--- src/rtl/motor_ramp_pwm.sv ---
// motor_ramp_pwm
//   Slews the motor speed toward an RPM setpoint at a bounded rate per ramp
//   tick, reports ramp status, and drives a glitch-free PWM whose duty (in
//   clocks per RPM_MAX-clock period) equals the slewed speed.
//
// Parameters
//   TICK_DIV   clocks per ramp update tick (>= 2)
//   RAMP_STEP  maximum |delta rpm| per tick
//   RPM_MAX    speed ceiling and PWM period in clocks
//
// Ports
//   clk         in   rising-edge clock
//   reset       in   asynchronous active-high reset
//   enable      in   1 = track target_rpm, 0 = soft stop (ramp to 0)
//   target_rpm  in   RPM setpoint
//   cur_rpm     out  current slewed speed
//   pwm_out     out  registered PWM drive
//   at_target   out  1 in IDLE or HOLD
//   state       out  0 IDLE, 1 RAMP_UP, 2 RAMP_DN, 3 HOLD
module motor_ramp_pwm #(
  parameter int          TICK_DIV  = 10,
  parameter logic [15:0] RAMP_STEP = 16'd300,
  parameter logic [15:0] RPM_MAX   = 16'd6000
) (
  input  logic        clk,
  input  logic        reset,
  input  logic        enable,
  input  logic [15:0] target_rpm,
  output logic [15:0] cur_rpm,
  output logic        pwm_out,
  output logic        at_target,
  output logic [1:0]  state
);

  localparam int TW = (TICK_DIV > 2) ? $clog2(TICK_DIV) : 1;
  localparam logic [TW-1:0] TICK_LAST = TW'(TICK_DIV - 1);
  localparam logic [15:0]   PWM_LAST  = RPM_MAX - 16'd1;

  typedef enum logic [1:0] {
    IDLE    = 2'd0,
    RAMP_UP = 2'd1,
    RAMP_DN = 2'd2,
    HOLD    = 2'd3
  } state_e;

  // ---------------------------------------------------------------------
  // Ramp tick generator
  // ---------------------------------------------------------------------
  logic [TW-1:0] tick_cnt_q, tick_cnt_d;
  logic          tick;

  assign tick       = (tick_cnt_q == TICK_LAST);
  assign tick_cnt_d = tick ? '0 : tick_cnt_q + 1'b1;

  always_ff @(posedge clk or posedge reset) begin
    if (reset) tick_cnt_q <= '0;
    else       tick_cnt_q <= tick_cnt_d;
  end

  // ---------------------------------------------------------------------
  // Effective target and slew arithmetic
  // ---------------------------------------------------------------------
  logic [15:0] tgt_clamp, eff;
  logic [15:0] cur_q, cur_d;
  logic [16:0] up_sum;    // cur + step, can exceed 16 bits
  logic [16:0] dn_floor;  // eff + step: below this, one step would pass eff

  assign tgt_clamp = (target_rpm > RPM_MAX) ? RPM_MAX : target_rpm;
  assign eff       = enable ? tgt_clamp : 16'd0;
  assign up_sum    = {1'b0, cur_q} + {1'b0, RAMP_STEP};
  assign dn_floor  = {1'b0, eff}   + {1'b0, RAMP_STEP};

  always_comb begin
    cur_d = cur_q;
    if (tick) begin
      if (cur_q < eff) begin
        cur_d = (up_sum >= {1'b0, eff}) ? eff : up_sum[15:0];
      end else if (cur_q > eff) begin
        // Comparing against eff+step avoids ever forming cur-step below 0.
        cur_d = ({1'b0, cur_q} <= dn_floor) ? eff : (cur_q - RAMP_STEP);
      end
    end
  end

  always_ff @(posedge clk or posedge reset) begin
    if (reset) cur_q <= 16'd0;
    else       cur_q <= cur_d;
  end

  // ---------------------------------------------------------------------
  // Ramp status FSM: re-evaluated only on ticks from the new speed
  // ---------------------------------------------------------------------
  state_e state_q, state_d;
  logic   at_target_q, at_target_d;

  always_comb begin
    state_d     = state_q;
    at_target_d = at_target_q;
    if (tick) begin
      if (cur_d == eff)     state_d = (eff == 16'd0) ? IDLE : HOLD;
      else if (cur_d < eff) state_d = RAMP_UP;
      else                  state_d = RAMP_DN;
      at_target_d = (state_d == IDLE) || (state_d == HOLD);
    end
  end

  always_ff @(posedge clk or posedge reset) begin
    if (reset) begin
      state_q     <= IDLE;
      at_target_q <= 1'b1;
    end else begin
      state_q     <= state_d;
      at_target_q <= at_target_d;
    end
  end

  // ---------------------------------------------------------------------
  // PWM: duty only reloads at the period boundary so a period is never cut
  // ---------------------------------------------------------------------
  logic [15:0] pwm_cnt_q, pwm_cnt_d;
  logic [15:0] duty_q, duty_d;
  logic        pwm_q, pwm_d;
  logic        pwm_wrap;

  assign pwm_wrap  = (pwm_cnt_q == PWM_LAST);
  assign pwm_cnt_d = pwm_wrap ? 16'd0 : pwm_cnt_q + 16'd1;
  assign duty_d    = pwm_wrap ? cur_q : duty_q;
  // Counter never reaches RPM_MAX, so duty == RPM_MAX is high all period.
  assign pwm_d     = (pwm_cnt_d < duty_d);

  always_ff @(posedge clk or posedge reset) begin
    if (reset) begin
      pwm_cnt_q <= 16'd0;
      duty_q    <= 16'd0;
      pwm_q     <= 1'b0;
    end else begin
      pwm_cnt_q <= pwm_cnt_d;
      duty_q    <= duty_d;
      pwm_q     <= pwm_d;
    end
  end

  assign cur_rpm   = cur_q;
  assign pwm_out   = pwm_q;
  assign at_target = at_target_q;
  assign state     = state_q;

endmodule
--- config.mk ---
export PLATFORM = asap7
export DESIGN_NAME = motor_ramp_pwm
export DESIGN_NICKNAME = d
export VERILOG_FILES = /design/src/rtl/motor_ramp_pwm.sv
export SDC_FILE = /design/constraint.sdc
export NUM_CORES = 1
export LEC_CHECK = 0
export ABC_CLOCK_PERIOD_IN_PS = 944
export BUFFER_PORTS_ARGS = -buffer_cell BUFx4_ASAP7_75t_R
export CORE_MARGIN = 1.5
export CORE_UTILIZATION = 25
export CORNER = TC
export CTS_CLUSTER_DIAMETER = 40
export DETAILED_ROUTE_END_ITERATION = 12
export MAX_ROUTING_LAYER = M5
export PLACE_DENSITY = 0.4
export SYNTH_ARGS = -nofsm -noshare
export SYNTH_HDL_FRONTEND = slang
export SYNTH_SLANG_ARGS = --single-unit
--- constraint.sdc ---
# times in ps, capacitances in fF
create_clock -name clk -period 944 [get_ports clk]
set_clock_uncertainty 10 [all_clocks]
set_input_delay 47.2 -clock clk [delete_from_list [all_inputs] [get_ports clk]]
set_output_delay 47.2 -clock clk [all_outputs]
set_load 5 [all_outputs]
--- asap7_excerpts/config.mk ---
# Some lines of asap7/config.mk
# The design's config.mk overrides what is set with ?=.
export DONT_USE_CELLS          = *x1p*_ASAP7* *xp*_ASAP7*
export DONT_USE_CELLS          += SDF* ICG*
export MIN_ROUTING_LAYER       ?= M2
export MIN_CLK_ROUTING_LAYER   ?= M4
export MAX_ROUTING_LAYER       ?= M7
--- asap7_excerpts/tech.lef ---
# Some lines of asap7/lef/asap7_tech_1x_201209.lef
LAYER M2
  TYPE ROUTING ;
  DIRECTION HORIZONTAL ;
  WIDTH 0.018 ;
  PITCH 0.045 0.036 ;
END M2
LAYER M3
  TYPE ROUTING ;
  DIRECTION VERTICAL ;
  PITCH 0.036 ;
  WIDTH 0.018 ;
END M3
LAYER M4
  TYPE ROUTING ;
  DIRECTION HORIZONTAL ;
  PITCH 0.048 ;
  WIDTH 0.024 ;
END M4
LAYER M5
  TYPE ROUTING ;
  DIRECTION VERTICAL ;
  PITCH 0.048 ;
  WIDTH 0.024 ;
END M5
LAYER M6
  TYPE ROUTING ;
  DIRECTION HORIZONTAL ;
  PITCH 0.064 ;
  WIDTH 0.032 ;
END M6
LAYER M7
  TYPE ROUTING ;
  DIRECTION VERTICAL ;
  PITCH 0.064 ;
  WIDTH 0.032 ;
  TYPE ROUTING ;
  DIRECTION VERTICAL ;
END M7
# Some lines of asap7/lef/asap7sc7p5t_28_R_1x_220121a.lef
SITE asap7sc7p5t
  CLASS CORE ;
  SIZE 0.054 BY 0.270 ;
END asap7sc7p5t
--- asap7_excerpts/setRC.tcl ---
# Some lines of asap7/setRC.tcl
# Resistance in kohm and capacitance in fF, per um of wire. Final timing uses extracted values instead.
set_layer_rc -layer M2 -resistance 4.62311E-02 -capacitance 1.84542E-01
set_layer_rc -layer M3 -resistance 3.63251E-02 -capacitance 1.53955E-01
set_layer_rc -layer M4 -resistance 2.03083E-02 -capacitance 1.89434E-01
set_layer_rc -layer M5 -resistance 1.93005E-02 -capacitance 1.71593E-01
set_layer_rc -layer M6 -resistance 1.18619E-02 -capacitance 1.76146E-01
set_layer_rc -layer M7 -resistance 1.25311E-02 -capacitance 1.47030E-01
set_wire_rc -signal -resistance 3.23151E-02 -capacitance 1.73323E-01
set_wire_rc -clock -resistance 5.13971E-02 -capacitance 1.44549E-01
--- asap7_excerpts/cells.lib ---
/* An excerpt, not the whole library; the values are those that the flow read. It holds, for a
   selection of cell families, the type with the most instances after synthesis. It also covers part
   of the worst setup path after synthesis. Delay tables are given for some arcs of that path. All
   files have the units and conditions of the first. Everything else is left out. */
/* asap7/lib/NLDM/asap7sc7p5t_AO_RVT_TT_nldm_211120.lib.gz */
library (asap7sc7p5t_AO_RVT_TT_nldm_211120) {
  delay_model : table_lookup;
  capacitive_load_unit (1,ff);
  leakage_power_unit : "1pW";
  time_unit : "1ps";
  voltage_unit : "1V";
  nom_temperature : 25;
  nom_voltage : 0.7;
  operating_conditions (PVT_0P7V_25C) {
    process : 1;
    temperature : 25;
    voltage : 0.7;
  }
  cell (AO21x1_ASAP7_75t_R) {
    area : 0.08748;
    leakage_power () {
      value : 121.333;
    }
    pin (Y) {
      direction : output;
      function : "(A1 * A2) + (B)";
      max_capacitance : 46.08;
    }
    pin (A1) {
      direction : input;
      capacitance : 0.556025;
      rise_capacitance : 0.556025;
      fall_capacitance : 0.547479;
    }
    pin (A2) {
      direction : input;
      capacitance : 0.57002;
      rise_capacitance : 0.57002;
      fall_capacitance : 0.56961;
    }
    pin (B) {
      direction : input;
      capacitance : 0.570737;
      rise_capacitance : 0.56451;
      fall_capacitance : 0.570737;
    }
  }
}
/* asap7/lib/NLDM/asap7sc7p5t_INVBUF_RVT_TT_nldm_220122.lib.gz */
library (asap7sc7p5t_INVBUF_RVT_TT_nldm_211120) {
  cell (INVx1_ASAP7_75t_R) {
    area : 0.04374;
    leakage_power () {
      value : 51.1588;
    }
    pin (Y) {
      direction : output;
      function : "!A";
      max_capacitance : 46.08;
    }
    pin (A) {
      direction : input;
      capacitance : 0.619928;
      rise_capacitance : 0.619928;
      fall_capacitance : 0.619647;
    }
  }
}
/* asap7/lib/NLDM/asap7sc7p5t_OA_RVT_TT_nldm_211120.lib.gz */
library (asap7sc7p5t_OA_RVT_TT_nldm_211120) {
  lu_table_template (delay_template_7x7_x1) {
    variable_1 : input_net_transition;
    variable_2 : total_output_net_capacitance;
  }
  cell (OA21x2_ASAP7_75t_R) {
    area : 0.10206;
    pin (Y) {
      direction : output;
      function : "(A1 * B) + (A2 * B)";
      max_capacitance : 92.16;
      timing () {
        related_pin : "A1";
        timing_sense : positive_unate;
        timing_type : combinational;
        cell_rise (delay_template_7x7_x1) {
          index_1 ("5, 10, 20, 40, 80, 160, 320");
          index_2 ("1.44, 2.88, 5.76, 11.52, 23.04, 46.08, 92.16");
          values ( \
            "21.0349, 24.7127, 31.0961, 42.888, 65.8592, 111.526, 202.702", \
            "22.5516, 26.2269, 32.6024, 44.4034, 67.3865, 113.053, 204.213", \
            "25.8528, 29.4723, 35.859, 47.6353, 70.6087, 116.278, 207.46", \
            "31.4207, 35.1185, 41.488, 53.3278, 76.3307, 122.024, 213.208", \
            "39.0918, 42.889, 49.3248, 61.2205, 84.3366, 130.022, 221.215", \
            "49.5126, 53.5061, 60.0619, 71.9549, 95.0135, 140.977, 232.102", \
            "62.9081, 67.4055, 74.4146, 86.3333, 109.276, 155.125, 246.276" \
          );
        }
      }
    }
    pin (A1) {
      direction : input;
      capacitance : 0.554684;
      rise_capacitance : 0.547145;
      fall_capacitance : 0.554684;
    }
    pin (A2) {
      direction : input;
      capacitance : 0.584891;
      rise_capacitance : 0.583924;
      fall_capacitance : 0.584891;
    }
    pin (B) {
      direction : input;
      capacitance : 0.572654;
      rise_capacitance : 0.572654;
      fall_capacitance : 0.565111;
    }
  }
}
/* asap7/lib/NLDM/asap7sc7p5t_SIMPLE_RVT_TT_nldm_211120.lib.gz */
library (asap7sc7p5t_SIMPLE_RVT_TT_nldm_211120) {
  lu_table_template (delay_template_7x7_x1) {
    variable_1 : input_net_transition;
    variable_2 : total_output_net_capacitance;
  }
  cell (AND2x2_ASAP7_75t_R) {
    area : 0.08748;
    leakage_power () {
      value : 149.786;
    }
    pin (Y) {
      direction : output;
      function : "(A * B)";
      max_capacitance : 92.16;
    }
    pin (A) {
      direction : input;
      capacitance : 0.483326;
      rise_capacitance : 0.483326;
      fall_capacitance : 0.470103;
    }
    pin (B) {
      direction : input;
      capacitance : 0.526322;
      rise_capacitance : 0.526025;
      fall_capacitance : 0.526322;
    }
  }
  cell (AND4x2_ASAP7_75t_R) {
    area : 0.11664;
    pin (Y) {
      direction : output;
      function : "(A * B * C * D)";
      max_capacitance : 92.16;
      timing () {
        related_pin : "C";
        timing_sense : positive_unate;
        timing_type : combinational;
        cell_rise (delay_template_7x7_x1) {
          index_1 ("5, 10, 20, 40, 80, 160, 320");
          index_2 ("1.44, 2.88, 5.76, 11.52, 23.04, 46.08, 92.16");
          values ( \
            "35.3745, 40.118, 47.7964, 60.8338, 84.5461, 130.48, 221.766", \
            "36.4583, 41.1861, 48.8631, 61.8993, 85.6117, 131.555, 222.85", \
            "38.2882, 43.0265, 50.7215, 63.7453, 87.4678, 133.407, 224.706", \
            "41.8059, 46.535, 54.1687, 67.2168, 90.9541, 136.886, 228.188", \
            "47.6268, 52.4955, 60.3749, 73.5749, 97.4174, 143.381, 234.701", \
            "56.9291, 62.0109, 70.018, 83.418, 107.527, 153.92, 245.118", \
            "70.0443, 75.5164, 83.9591, 97.5264, 121.728, 168, 259.642" \
          );
        }
      }
    }
    pin (A) {
      direction : input;
      capacitance : 0.594102;
      rise_capacitance : 0.593134;
      fall_capacitance : 0.594102;
    }
    pin (B) {
      direction : input;
      capacitance : 0.551155;
      rise_capacitance : 0.551155;
      fall_capacitance : 0.540222;
    }
    pin (C) {
      direction : input;
      capacitance : 0.548683;
      rise_capacitance : 0.548683;
      fall_capacitance : 0.536434;
    }
    pin (D) {
      direction : input;
      capacitance : 0.565816;
      rise_capacitance : 0.565816;
      fall_capacitance : 0.553128;
    }
  }
  cell (OR3x1_ASAP7_75t_R) {
    area : 0.08748;
    pin (Y) {
      direction : output;
      function : "(A) + (B) + (C)";
      max_capacitance : 46.08;
      timing () {
        related_pin : "C";
        timing_sense : positive_unate;
        timing_type : combinational;
        cell_fall (delay_template_7x7_x1) {
          index_1 ("5, 10, 20, 40, 80, 160, 320");
          index_2 ("0.72, 1.44, 2.88, 5.76, 11.52, 23.04, 46.08");
          values ( \
            "27.9606, 31.5357, 37.4773, 47.77, 66.8839, 104.335, 178.991", \
            "29.074, 32.6708, 38.621, 48.8835, 68.0187, 105.477, 180.134", \
            "31.1625, 34.7543, 40.6799, 50.9759, 70.111, 107.56, 182.219", \
            "34.8504, 38.4776, 44.4442, 54.7112, 73.8859, 111.315, 185.969", \
            "40.131, 43.9123, 50.0861, 60.5315, 79.814, 117.305, 191.944", \
            "47.9471, 51.9898, 58.5046, 69.3361, 88.8213, 126.511, 201.259", \
            "60.1479, 64.6324, 71.6151, 82.9485, 102.859, 140.383, 215.225" \
          );
        }
      }
    }
    pin (A) {
      direction : input;
      capacitance : 0.591509;
      rise_capacitance : 0.591509;
      fall_capacitance : 0.589412;
    }
    pin (B) {
      direction : input;
      capacitance : 0.553062;
      rise_capacitance : 0.541743;
      fall_capacitance : 0.553062;
    }
    pin (C) {
      direction : input;
      capacitance : 0.553348;
      rise_capacitance : 0.540973;
      fall_capacitance : 0.553348;
    }
  }
}
==> Yosys cells after proc, flatten, opt, wreduce, memory -nomap -nowiden <==
Cells that the tools add are included.
{ "op_classes": {"add_sub_neg": 5, "n_reduce_logical": 3, "eq_ne": 4, "muxes": 14, "magnitude_cmp": 7} }
{ "ops": {"columns": ["cell", "count"], "rows": [
  ["2-to-1 mux 16 bit", 9],
  ["less-than comparator 16 bit", 3],
  ["adder 16 x 9 -> 17 bit, second input constant", 2],
  [">= comparator 17 x 16 -> 1 bit", 1],
  ["less-or-equal comparator 16 x 17 -> 1 bit", 1],
  ["adder 16 x 1 -> 16 bit, second input constant", 1],
  ["== test 16 x 13 -> 1 bit, second input constant", 1],
  ["== test 16 bit", 1],
  ["> comparator 16 x 13 -> 1 bit, second input constant", 1],
  ["> comparator 16 bit", 1],
  ["zero test 16 bit", 1],
  ["subtractor 16 x 9 -> 16 bit, second input constant", 1],
  ["2-to-1 mux 2 bit", 4],
  ["adder 4 x 1 -> 4 bit, second input constant", 1],
  ["== test 4 bit, second input constant", 1],
  ["2-to-1 mux 4 bit", 1],
  ["== test 2 bit, second input constant", 1],
  ["zero test 2 bit", 1],
  ["logical OR 1 bit", 1]
]} }
{ "totals": {"out_inout_bits": 20, "reg_bits": 56, "in_bits": 19, "elab_cells": 40} }

==> Longest topological paths before layout <==
{ "depth": {"ltp_word": 15, "mapped_depth": 21, "depth_no_buf": 16} }

==> Worst setup path before layout <==
OpenSTA, ideal clock, no wires.
{ "synth_timing": {"kind": "input to register", "startpoint": "in target_rpm[15]", "endpoint": "reg state_q[0], in the netlist state[0]", "setup_slack_ps": 254.0, "required_time_ps": 905.5, "stages": 20, "n_path_buf": 4, "arrival_ps": 651.5, "setup_time_ps": 28.5, "path_cell_list": "OR3x1 -> OR4x1 -> BUFx6f -> OR4x1 -> AO21x2 -> BUFx6f -> AO21x1 -> AO221x1 -> OR5x1 -> OR4x1 -> BUFx3 -> OAI21x1 -> BUFx3 -> OA21x2 -> OA33x2 -> AND4x1 -> AND5x2 -> AND4x2 -> AOI21x1 -> AOI22x1"} }
{ "synth_via": {"elab_chain_cells": 13, "elab_cells_between_ends": 20, "cone_classes": "add/sub: 1; order compare: 6; eq/ne: 1; mux: 11; reduce/logical: 1"} }
{ "synth_lines": {"columns": ["item", "line", "source"], "rows": [
  ["start, declared", "28", "input logic [15:0] target_rpm,"],
  ["> comparator 16 x 13 -> 1 bit", "68", "assign tgt_clamp = (target_rpm > RPM_MAX) ? RPM_MAX : target_rpm;"],
  ["2-to-1 mux 16 bit (*)", "68", null],
  ["2-to-1 mux 16 bit (*)", "69", "assign eff = enable ? tgt_clamp : 16'd0;"],
  ["adder 16 x 9 -> 17 bit", "71", "assign dn_floor = {1'b0, eff} + {1'b0, RAMP_STEP};"],
  ["less-or-equal comparator 16 x 17 -> 1 bit", "80", "cur_d = ({1'b0, cur_q} <= dn_floor) ? eff : (cur_q - RAMP_STEP);"],
  ["2-to-1 mux 16 bit", "80", null],
  ["2-to-1 mux 16 bit", "78", "end else if (cur_q > eff) begin"],
  ["2-to-1 mux 16 bit", "76", "if (cur_q < eff) begin"],
  ["2-to-1 mux 16 bit", "75", "if (tick) begin"],
  ["less-than comparator 16 bit", "101", "else if (cur_d < eff) state_d = RAMP_UP;"],
  ["2-to-1 mux 2 bit", "101", null],
  ["2-to-1 mux 2 bit (*)", "100", "if (cur_d == eff) state_d = (eff == 16'd0) ? IDLE : HOLD;"],
  ["2-to-1 mux 2 bit (*)", "99", "if (tick) begin"],
  ["end signal, assigned", "112", "state_q <= state_d;"],
  ["end, declared", "93", "state_e state_q, state_d;"]
]} }
Mark *: on every way between the ends. The rest lies on a longest branch, timed or not. The select of a mux whose other input is x is not followed.
A chain may end at the register's enable or synchronous reset.

==> Worst setup path after layout <==
{ "layout_timing": {"startpoint": "reg cur_q[2], in the netlist cur_rpm[2]", "endpoint": "reg state_q[0], in the netlist state[0]"} }
{ "layout_via": {"elab_chain_cells": 9, "elab_cells_between_ends": 16, "cone_classes": "add/sub: 2; order compare: 5; eq/ne: 1; mux: 8"} }
{ "layout_lines": {"columns": ["item", "line", "source"], "rows": [
  ["start, declared", "64", "logic [15:0] cur_q, cur_d;"],
  ["start signal, assigned", "87", "else cur_q <= cur_d;"],
  ["adder 16 x 9 -> 17 bit (tied with other cells)", "70", "assign up_sum = {1'b0, cur_q} + {1'b0, RAMP_STEP};"],
  [">= comparator 17 x 16 -> 1 bit / 2-to-1 mux 16 bit (equally long branches)", "77, 80", null],
  ["2-to-1 mux 16 bit (on tied branches)", "77, 78", null],
  ["2-to-1 mux 16 bit", "76", null],
  ["2-to-1 mux 16 bit (*)", "75", null],
  ["less-than comparator 16 bit", "101", null],
  ["2-to-1 mux 2 bit", "101", null],
  ["2-to-1 mux 2 bit (*)", "100", null],
  ["2-to-1 mux 2 bit (*)", "99", null]
]} }
Marks and branches as above.

==> Use of the excerpt's cells after synthesis <==
{ "synth_cells_by_type": {"columns": ["cell", "count", "total_area_um2"], "rows": [
  ["INVx1", 75, 3.280],
  ["AO21x1", 65, 5.686],
  ["AND2x2", 63, 5.511],
  ["OR3x1", 40, 3.499],
  ["OA21x2", 27, 2.756],
  ["AND4x2", 1, 0.117],
  ["other types (41)", 482, 71.034],
  ["total", 753, 91.883]
]} }

==> Slew, load and delay along the worst setup path after synthesis <==
OpenSTA, ideal clock, no wires.
{ "synth_path_start": {"kind": "input to register", "input_arrival_ps": 47.2} }
{ "synth_path_arcs": {"columns": ["cell", "arc", "edges", "input_slew_ps", "fanout", "output_load_fF", "cell_delay_ps", "t_out_ps"], "rows": [
  ["OR3x1", "C to Y", "fall to fall", 0.0, 5, 3.28, 37.8, 85.0],
  ["OR4x1", "C to Y", "fall to fall", 28.7, 1, 1.20, 43.5, 128.4],
  ["BUFx6f", "A to Y", "fall to fall", 17.6, 8, 5.98, 22.8, 151.2],
  ["OR4x1", "D to Y", "fall to fall", 11.6, 2, 1.45, 42.1, 193.3],
  ["AO21x2", "B to Y", "fall to fall", 19.4, 3, 2.34, 31.2, 224.5],
  ["BUFx6f", "A to Y", "fall to fall", 14.4, 10, 7.51, 22.6, 247.2],
  ["AO21x1", "A1 to Y", "fall to fall", 13.3, 1, 0.48, 21.2, 268.4],
  ["AO221x1", "C to Y", "fall to fall", 8.5, 2, 1.35, 33.3, 301.7],
  ["OR5x1", "C to Y", "fall to fall", 16.5, 1, 0.57, 44.5, 346.2],
  ["OR4x1", "D to Y", "fall to fall", 15.3, 2, 1.17, 41.2, 387.4],
  ["BUFx3", "A to Y", "fall to fall", 17.3, 10, 5.20, 26.3, 413.7],
  ["OAI21x1", "B to Y", "fall to rise", 16.3, 2, 1.11, 10.2, 424.0],
  ["BUFx3", "A to Y", "rise to rise", 20.6, 10, 5.82, 27.2, 451.1],
  ["OA21x2", "A1 to Y", "rise to rise", 21.3, 3, 2.02, 27.7, 478.8],
  ["OA33x2", "B2 to Y", "rise to rise", 14.8, 1, 0.55, 25.4, 504.2],
  ["AND4x1", "B to Y", "rise to rise", 9.6, 2, 1.50, 33.4, 537.7],
  ["AND5x2", "D to Y", "rise to rise", 21.4, 2, 1.44, 43.2, 580.9],
  ["AND4x2", "C to Y", "rise to rise", 16.8, 3, 2.77, 42.1, 622.9],
  ["AOI21x1", "A1 to Y", "rise to fall", 23.0, 1, 1.12, 14.3, 637.3],
  ["AOI22x1", "B2 to Y", "fall to rise", 16.0, 1, 0.56, 14.2, 651.5]
]} }
{ "synth_capture": {"arrival_ps": 651.5, "required_time_ps": 905.5, "setup_slack_ps": 254.0} }

==> out/metrics.cfg <==
[timing]
finalCriticalPeriod_ps = 757
setup_violations = 0
setup_tns_ps = 0
relSlewSlack = 0.393
maxSlewViolCount = 0
period_share = 0.802
finalHoldViolCount = 0
fin_ws_ps = 187
worst_pin_slew_ps = 194
rsz0062_at_grt = false
fmax_mhz = 1320

[routing]
wl_m3_mm = 1.35
wl_m2_mm = 1.18
vias = 7393
drtIter0Drc = 174
routed_wl_mm = 2.66
dr_wl_m4_microns = 101
wl_per_cell_microns = 2.78
drtAntennaViolNets = 0
dr.pass1.iters = 4
drt-vias-per-instance = 7.73
drc = 0

[yosys]
ys_seq_area_frac = 0.231
synth.avg_cell_area_sq_um = 0.122
synthArstFlopShare = 1.00
yosys_most_used_dff = DFFASRHQNx1
ys_seq_elements = 56
syn-cell-area_sq_um = 91.9
syn-instance-count = 753
synth_cell_types = 47
yosys_warnings = 1

[final_layout]
regArea_sq_um = 21.2
synthToLayoutAreaGrowth_pct = 8.82
fin_util = 0.277
final_common_cell = INVx1
final_cell_mix = 74 x INVx1, 65 x AO21x1, 63 x AND2x2, 56 x DFFASRHQNx1, 56 x TIEHIx1
multi_input_area_sq_um = 63.7
finalNetCount = 834
nFillCells = 1765
layout-drive-gt1-share = 0.332
antenna_cells = 0

[cts]
clk_root_buffer_cell = BUFx4
postCtsHoldBufs = 0
cts_resized = 0
clk_latency_ps = 63
post-cts-setup-buffer-count = 0
clkSinkCount = 56
path_clk_slew_ps = 33
cts_buffers = 5
cts.htree.levels = 2
cts_tree = built
clock_path_buffers = 2

[setup_path]
slowest_stage = DFFASRHQNx1
cpPeakStageDelay_ps = 122
crit_type = reg -> reg
end_kind = register
setup.worst_path.start_class = register
r2r_cells = 16
cp_max_fo = 15
worstPathArrival_ps = 794
path_cells = AOI21x1 > OA211x2 > XNOR2x2 > XNOR2x2 > OR4x1 > OR4x1 > AND4x1 > NOR2x1 > OR2x2 > AND2x2 > OA33x2 > AND4x1 > AND5x2 > AND4x2 > AOI21x1 > AOI22x1
crit_required_ps = 980

[place]
dp_hpwl_mm = 2.11
preCtsSetupSlack_ps = 129
port_buffers = 38
gp_congestion = 0.648

[floorplanning]
row_count = 70
ios = 39
core_area_sq_um = 361
dieArea_sq_um = 492
die_y_microns = 22.2
initial_core_util = 0.254
die_w_microns = 22.2

[run_status]
status = complete, no violations

[worst_hold_path]
min_path_type = in -> async

[power]
p_leak_nw = 78.4
ir_drop_mv = 0.853
power.density_nw_per_um2 = 4540

[global_route]
grt_pass1_wl_mm = 3.90
groute.usage.overall = 0.0833
grt_max_degree = 57
overflow = 0
first_global_vias = 6475

[job]
drv_cap = 0

==> power by group <==
group	internal [W]	total, W	switching, W	leakage, nW
logic	0.000166	0.000333	0.000167	68.7
clock network	0.0000120	0.0000358	0.0000238	0.895
registers	0.0000598	0.0000860	0.0000262	8.79
==> layout make-up <==
type / instances / area share
flip-flops and latches: 56 / 0.212
well taps: 140 / 0.0408
multi-input cells: 576 / 0.637
clock buffers: 6 / 0.00583
clock inverters: 2 / 0.00190
repair buffers: 43 / 0.0432
inverters: 77 / 0.0341
tie cells: 56 / 0.0245
==> metrics by stage <==
step | total power, W | area [sq um] | cells | hold slack (ps)
after floorplan | 0.000365 | 94.3 | 808 | 45.2
after global placement | 0.000424 | 99.2 | 948 | 52.0
after detailed placement | 0.000421 | 99.2 | 948 | 51.5
after CTS | 0.000457 | 100 | 956 | 31.9
after global routing | 0.000474 | 100 | 956 | 26.9
final | 0.000454 | 100 | 956 | 23.3
==> cells in the mapped netlist (5+ instances only) <==
| master | count | area (sq um) |
|---|---|---|
| AND2x2 | 63 | 5.51 |
| AND3x1 | 37 | 3.24 |
| AND4x1 | 11 | 1.12 |
| AND5x1 | 5 | 0.583 |
| AO21x1 | 65 | 5.69 |
| AO221x1 | 23 | 3.35 |
| AO32x1 | 17 | 1.98 |
| AOI21x1 | 14 | 1.63 |
| AOI221x1 | 6 | 1.22 |
| BUFx2 | 31 | 2.26 |
| BUFx3 | 9 | 0.787 |
| DFFASRHQNx1 | 56 | 21.2 |
| INVx1 | 75 | 3.28 |
| MAJx2 | 17 | 2.23 |
| NAND2x1 | 37 | 3.24 |
| NOR2x1 | 29 | 2.54 |
| NOR3x1 | 7 | 1.12 |
| OA211x2 | 18 | 2.10 |
| OA21x2 | 27 | 2.76 |
| OAI21x1 | 22 | 2.57 |
| OR2x2 | 25 | 2.19 |
| OR3x1 | 40 | 3.50 |
| OR4x1 | 22 | 2.25 |
| OR5x1 | 7 | 0.816 |
| XNOR2x2 | 34 | 5.45 |
| XOR2x2 | 7 | 1.12 |
==> flip-flops by register name, summed over array words and instances (netlist names) <==
signal	cells
pwm_out	1
state	2
duty_q	16
pwm_cnt_q	16
cur_rpm	16
tick_cnt_q	4
at_target	1
==> critical path: cells and delay by family (launching register included) <==
kind             cells  cell delay, ps
AND/OR/NAND/NOR      9             370
AO/OA/AOI/OAI        5             157
flip-flops           1             121
XOR/XNOR             2              73
==> cell families (layout without fill, tap and decap cells) <==
family          Yosys count  in the layout  share of synthesized area
flops                    56             56                      0.231
compound gates          225            225                      0.295
buf+inv                 120            128                     0.0749
fa+ha+maj                17             17                     0.0243
xor+xnor                 42             42                     0.0735
simple gates            292            292                      0.301
other cells               1             56                   0.000476
==> final timing paths <==
kind | start | to | slack, ps
max in group asynchronous | reset | at_target | 806
min reg2reg | state[0] | state[0] | 51
min | reset | duty_q[15] | 23
min in group clk | target_rpm[0] | cur_rpm[0] | 44
max reg2reg | cur_rpm[2] | state[0] | 187
max | cur_rpm[2] | state[0] | 187
==> layer usage <==
metal  track usage  part of all wire  vias to the layer above
M1               -                 -                     2797
M2           0.155              0.44                     4329
M3           0.135              0.51                      238
M4         0.00865             0.038                       29
M5         0.00896             0.012                        0
M6               -                 0                        0
M7               -                 0                        -
Note: power is estimated with default switching activity, not from simulation.
